**src/rtl/wb_regfile.sv**
```systemverilog
// wb_regfile: write-back select plus 32 x 32-bit general-purpose register file.
// Register 0 is hardwired to zero. Two combinational read ports feed ID, and a
// committed-write counter is kept for debug/performance checks.
// Optional feature macro: WB_REGFILE_BYPASS_EN (same-cycle write-to-read bypass).
module wb_regfile #(
  parameter int DATA_W = 32,
  parameter int ADDR_W = 5
) (
  input  logic              clk,
  input  logic              startin,
  input  logic              WB_reg_write,
  input  logic              WB_mem_to_reg,
  input  logic [DATA_W-1:0] WB_mem_data,
  input  logic [DATA_W-1:0] WB_alu_result,
  input  logic [ADDR_W-1:0] WB_mux_out,
  input  logic [ADDR_W-1:0] ID_rs,
  input  logic [ADDR_W-1:0] ID_rt,
  output logic [DATA_W-1:0] ID_read_data1,
  output logic [DATA_W-1:0] ID_read_data2,
  output logic [DATA_W-1:0] WB_write_data,
  output logic [31:0]       WB_commit_count
);

  localparam int DEPTH = 1 << ADDR_W;

  logic [DATA_W-1:0] r_regs [DEPTH];
  logic [31:0]       r_commit_count;
  logic [DATA_W-1:0] w_write_data;
  logic              w_commit;
  logic [DATA_W-1:0] w_read_data1;
  logic [DATA_W-1:0] w_read_data2;

  // Write-back source select and commit qualification (index 0 never commits).
  always_comb begin
    w_write_data = WB_alu_result;
    w_commit     = 1'b0;
    if (WB_mem_to_reg) begin
      w_write_data = WB_mem_data;
    end else begin
      w_write_data = WB_alu_result;
    end
    if (WB_reg_write && (WB_mux_out != {ADDR_W{1'b0}})) begin
      w_commit = 1'b1;
    end else begin
      w_commit = 1'b0;
    end
  end

  // Register array update: reset clears everything and beats a simultaneous commit.
  always_ff @(posedge clk) begin
    if (startin) begin
      for (int i = 0; i < DEPTH; i++) begin
        r_regs[i] <= {DATA_W{1'b0}};
      end
    end else if (w_commit) begin
      r_regs[WB_mux_out] <= w_write_data;
    end
  end

  // Commit counter: one increment per committing edge, free-running wrap.
  always_ff @(posedge clk) begin
    if (startin) begin
      r_commit_count <= 32'd0;
    end else if (w_commit) begin
      r_commit_count <= r_commit_count + 32'd1;
    end
  end

  // Read port 1: index 0 reads zero; optional bypass of the in-flight write.
  always_comb begin
    w_read_data1 = {DATA_W{1'b0}};
    if (ID_rs == {ADDR_W{1'b0}}) begin
      w_read_data1 = {DATA_W{1'b0}};
`ifdef WB_REGFILE_BYPASS_EN
    end else if (w_commit && (ID_rs == WB_mux_out)) begin
      w_read_data1 = w_write_data;
`endif
    end else begin
      w_read_data1 = r_regs[ID_rs];
    end
  end

  // Read port 2: same rules as port 1, independent index.
  always_comb begin
    w_read_data2 = {DATA_W{1'b0}};
    if (ID_rt == {ADDR_W{1'b0}}) begin
      w_read_data2 = {DATA_W{1'b0}};
`ifdef WB_REGFILE_BYPASS_EN
    end else if (w_commit && (ID_rt == WB_mux_out)) begin
      w_read_data2 = w_write_data;
`endif
    end else begin
      w_read_data2 = r_regs[ID_rt];
    end
  end

  assign ID_read_data1   = w_read_data1;
  assign ID_read_data2   = w_read_data2;
  assign WB_write_data   = w_write_data;
  assign WB_commit_count = r_commit_count;

endmodule

```
**config.mk**
```make
export PLATFORM = asap7
export DESIGN_NAME = wb_regfile
export DESIGN_NICKNAME = d
export VERILOG_FILES = /design/src/rtl/wb_regfile.sv
export SDC_FILE = /design/constraint.sdc
export NUM_CORES = 2
export LEC_CHECK = 0
export BUFFER_PORTS_ARGS = -buffer_cell BUFx2_ASAP7_75t_R
export CORE_MARGIN = 2.5
export CORE_UTILIZATION = 38
export CORNER = TC
export CTS_BUF_LIST = BUFx2_ASAP7_75t_R BUFx4_ASAP7_75t_R BUFx8_ASAP7_75t_R
export DETAILED_ROUTE_END_ITERATION = 12
export GPL_ROUTABILITY_DRIVEN = 0
export GPL_TIMING_DRIVEN = 0
export SYNTH_ARGS = -nofsm -noshare
export SYNTH_HDL_FRONTEND = slang
export SYNTH_SLANG_ARGS = --single-unit
```
**constraint.sdc**
```tcl
# times in ps, capacitances in fF
create_clock -name clk -period 430 [get_ports clk]
set_input_delay 43 -clock clk [delete_from_list [all_inputs] [get_ports clk]]
set_output_delay 43 -clock clk [all_outputs]
set_load 2 [all_outputs]
```
* Word-level counts from Yosys, hierarchy flattened
Memory sizes are Yosys's and may differ from the RTL's.
Cells that the tools add are included.
** Storage, ports and cells
- Output and inout port bits :: 128
- Memories :: 1
- Register bits :: 32
- Logic and storage cells :: 20
- Bits in writable memories :: 1024
** Memory list
- r_regs :: depth 32, width 32, rd ports 2, clocked after memory_dff 0, wr ports 32, line 26 : logic [DATA_W-1:0] r_regs [DEPTH];
** Operators by class
- Add/subtract/negate cells :: 1
- Mux-type cells :: 12
- Reduce and logical (&&, ||, !) cells :: 5
** Operator list (number)
- 32-bit 2-to-1 mux :: 4
- 32-bit by 1-bit adder with 32-bit output (second input constant) :: 1
- 32-bit OR reduction :: 1
- 5-bit logical NOT :: 2
- 1-bit 2-to-1 mux :: 7
- 5-bit 2-to-1 mux :: 1
- 5-bit nonzero test :: 1
- 1-bit logical AND :: 1

* Depth between registers and ports, before layout
- Depth in word-level cells :: 8
- Depth in mapped cells :: 8
- Depth with buffers taken out :: 5

* Least setup slack after synthesis
OpenSTA, ideal clock, no wires.
- Path type :: input to output
- From :: in ID_rs[1]
- To :: out ID_read_data1[30]
- Stages :: 8
- Data arrival time :: 287.5 ps
- Path slack :: 99.5 ps
- Required time :: 387.0 ps
- Path buffers :: 4
- Cells stage by stage :: BUFx2 > BUFx2 > BUFx2 > AND2x2 > BUFx2 > AOI221x1 > AO32x1 > OA21x2
** On the way
- Cells in the longest elaborated chain, start to end :: 2
- Elaborated cells between the ends (all ways) :: 3
- Those cells by class :: 1 x mux; 1 x reduce/logical; 1 x memory
** RTL lines
- from (decl) :: line 16 : input logic [ADDR_W-1:0] ID_rs,
- memory read 32 x 32 bit / 5-bit logical NOT (equally long branches)
- 32-bit 2-to-1 mux * :: line 72 : if (ID_rs == {ADDR_W{1'b0}}) begin
- to (decl) :: line 18 : output logic [DATA_W-1:0] ID_read_data1,
Mark *: on every way between the ends. The rest lies on a longest branch, timed or not.

* Worst setup path in the final report
- From :: in ID_rt[1]
- To :: out ID_read_data2[5]
** On the way
- Cells in the longest elaborated chain, start to end :: 2
- Elaborated cells between the ends (all ways) :: 3
- Those cells by class :: 1 x mux; 1 x reduce/logical; 1 x memory
** RTL lines
- from (decl) :: line 17 : input logic [ADDR_W-1:0] ID_rt,
- memory read 32 x 32 bit / 5-bit logical NOT (equally long branches)
- 32-bit 2-to-1 mux * :: line 86 : if (ID_rt == {ADDR_W{1'b0}}) begin
- to (decl) :: line 19 : output logic [DATA_W-1:0] ID_read_data2,
Marks and branches as above.

==> impl_metrics.env <==
export IMPL_criticalPathCategory="primary input to output port"
export IMPL_synth_xor_area_frac=0.00181
export IMPL_io_pins=211
export IMPL_final_period_utilization=1.04
export IMPL_run_status="finished, violations left"
export IMPL_hold_end="r_regs[11][8]"
export IMPL_die_area_sq_mm=0.00286
export IMPL_final_cell_mix="OA21x2, BUFx2, DFFHQNx1"
export IMPL_worstMarginPinSlew_ps=170
export IMPL_fin_hold_ws_ps=8.81
export IMPL_coreArea_sq_mm=0.00233
export IMPL_crit_fanout=10
export IMPL_max_freq_ghz=2.23
export IMPL_die_h_um=53.5
export IMPL_worstSetupEndpointType="output port"
export IMPL_design_area_sq_um=976
export IMPL_synthToLayoutAreaGrowth_pct=9.21
export IMPL_layout_drive_gt1_share=0.470
export IMPL_detail_route_antenna_nets=0
export IMPL_worst_ir_drop_vdd_mv=4.34
export IMPL_finalSetupViolations=55
export IMPL_gr_usage_all_layers=0.184
export IMPL_relSlewSlack=0.469
export IMPL_drc=0
export IMPL_violations="negative setup slack"
export IMPL_htreeDepth=4
export IMPL_die_w_um=53.5
export IMPL_grt_ovfl_total=0
export IMPL_clock_sinks=1024
export IMPL_hold_path_depth=4
export IMPL_initial_core_util=0.384
export IMPL_mostFrequentLayoutCell="OA21x2"
export IMPL_drv_cap=0
export IMPL_placed_area_sq_um=922
export IMPL_hold_viol=0
export IMPL_synth_compound_area_frac=0.428
export IMPL_min_from="WB_alu_result[8]"
export IMPL_r2r_slack_ps=90
export IMPL_synth_comb_area_leader="compound AO/OA/AOI/OAI gates"
export IMPL_synth_nets=7348
export IMPL_worstPathRequired_ps=387
export IMPL_p_leak_uw=0.972
export IMPL_netlist_instances=7265
export IMPL_fin_nets=7875
export IMPL_n_antenna_cell=0
export IMPL_drv_slew=0
export IMPL_wl_per_cell_um=5.56
export IMPL_clockBufferDepth=3
export IMPL_wl_mm=46.3
export IMPL_drt_initial_drc_count=2322
export IMPL_cts_tree="done"
export IMPL_r2r_start="WB_commit_count[4]"
export IMPL_power_density_mw_per_mm2=6990
export IMPL_synthSimpleGateAreaFrac=0.140
export IMPL_yosysWarnings=1
export IMPL_rows=178
export IMPL_fin_crit_ps=449
export IMPL_worstPathArrival_ps=406
export IMPL_rsz0062_at_grt="true"
export IMPL_r2r_end="WB_commit_count[24]"
export IMPL_setup_slack_ps=-18.6
export IMPL_finClkSkew_ps=8.90
export IMPL_synth_cell_type_count=32
export IMPL_vias=85700
export IMPL_vias_per_cell=10.3
export IMPL_grt_max_degree=17
export IMPL_syn_area_sq_um=894
export IMPL_yosys_area_share_adder=0
export IMPL_critPathLaunchType="primary input"
export IMPL_ys_ff_latch=1024
export IMPL_hpwlAfterDp_mm=36.0
export IMPL_numPortBuffers=204
export IMPL_cts_buffers=133
export IMPL_cts_root_buf="BUFx8"
export IMPL_grt_pass1_vias=67000
export IMPL_drtPass1Iterations=6
export IMPL_seq_area_frac_synth=0.334
export IMPL_avgSynthCellArea_sq_um=0.123
export IMPL_clk_pin_slew_worst_paths_ps=15
export IMPL_min_path_type="primary input to flop"
export IMPL_clock_latency_ps=119
export IMPL_rr_worst_depth=7
export IMPL_grt_pass1_wl_mm=58.1
export IMPL_fillCellCount=11800
## metal layers
layer / track usage / vias to the layer above / routed length [um]
M7: 0.000829 / - / 33
M6: 0.00113 / 14 / 325
M5: 0.0944 / 338 / 4120
M4: 0.146 / 2346 / 9580
M3: 0.333 / 10200 / 19400
M2: 0.341 / 46100 / 12900
M1: - / 26600 / -
## critical path, cell delays in order
cell and delay, ps:
BUFx2 25, BUFx2 43, BUFx3 49, AND2x2 48, BUFx3 44, AOI221x1 32, AO32x1 42, OA21x2 28
BUFx2 24
## cells in the mapped netlist
master,number,share of area
AND2x2,295,0.029
AND3x1,50,0.0049
AO32x1,35,0.0046
BUFx6f,2,0.00033
BUFx2,783,0.064
OA21x2,1045,0.12
AND4x1,13,0.0015
AOI21x1,101,0.013
OR2x2,25,0.0024
XNOR2x1,1,0.00020
OAI21x1,951,0.12
NOR2x1,21,0.0021
OR5x1,8,0.0010
AND5x1,1,0.00013
AO21x1,294,0.029
AOI221x1,33,0.0075
NOR3x1,1,0.00018
DFFHQNx1,1024,0.33
AO33x2,34,0.0055
AO221x1,37,0.0060
OR4x1,17,0.0019
OR3x1,212,0.021
OA31x2,1,0.00024
BUFx3,21,0.0021
INVx1,611,0.030
NAND3x1,1,0.00018
NAND2x1,771,0.075
NAND2x2,5,0.00082
OA33x2,98,0.016
XNOR2x2,9,0.0016
OA211x2,690,0.090
AOI22x1,75,0.012
## kinds of logic (layout without fill, tap and decap cells)
family	after synthesis	count (layout)
XOR/XNOR	10	10
flip-flops	1024	1024
AO/OA/AOI/OAI	3394	3394
AND/OR/NAND/NOR	1420	1420
buffers and inverters	1417	2041
## worst max-delay path by stage
stage / depth (start not counted) / from / end / slack (ps)
finish: 9 / ID_rt[1] / ID_read_data2[5] / -19
CTS: 7 / r_regs[6][4] / ID_read_data1[4] / -16
global route: 6 / r_regs[6][11] / ID_read_data2[11] / -13
detailed placement: 9 / ID_rt[1] / ID_read_data2[4] / -57
floorplan: 8 / ID_rs[1] / ID_read_data1[30] / 99
global placement: 9 / ID_rt[1] / ID_read_data2[11] / -56
## flip-flops by register name (all words and copies together) (netlist names)
register / count
r_regs: 992
WB_commit_count: 32
## per-stage QoR
stage                     setup slack, ps  utilization  instances  total power [uW]  setup TNS [ps]
after CTS                           -16.0        0.418       8324              6720            -178
after detailed placement            -57.5        0.396       7915              4260           -1969
after global placement              -55.7        0.396       7915              4250           -1912
final                               -18.6        0.419       8335              6820            -484
after floorplan                      99.5            -       7265              3840               0
after global routing                -12.6        0.419       8335              6870            -198
## power by group
part / internal (uW) / switching [uW]
clock network: 1380 / 1150
registers: 2890 / 46.4
logic: 499 / 865
## cell type report
type	instances	area, sq um	area share
inverter	611	26.9	0.0275
clock buffer	204	31.2	0.0320
timing repair buffer	392	31.3	0.0321
sequential	1024	299	0.307
clock inverter	28	3.06	0.00314
tap	446	13.0	0.0133
multi-input combinational	4824	510	0.523
buffer	806	61.3	0.0628
## what timing repair did
action / in CTS / in global routing
gates resized for setup: 175 / 90
pin swaps: 70 / 54
setup buffers: 52 / 11
hold buffers: 125 / 0
setup endpoints to repair: 64 / 64
endpoints found under the hold margin: 101 / 0
(Power assumes the default switching activity.)
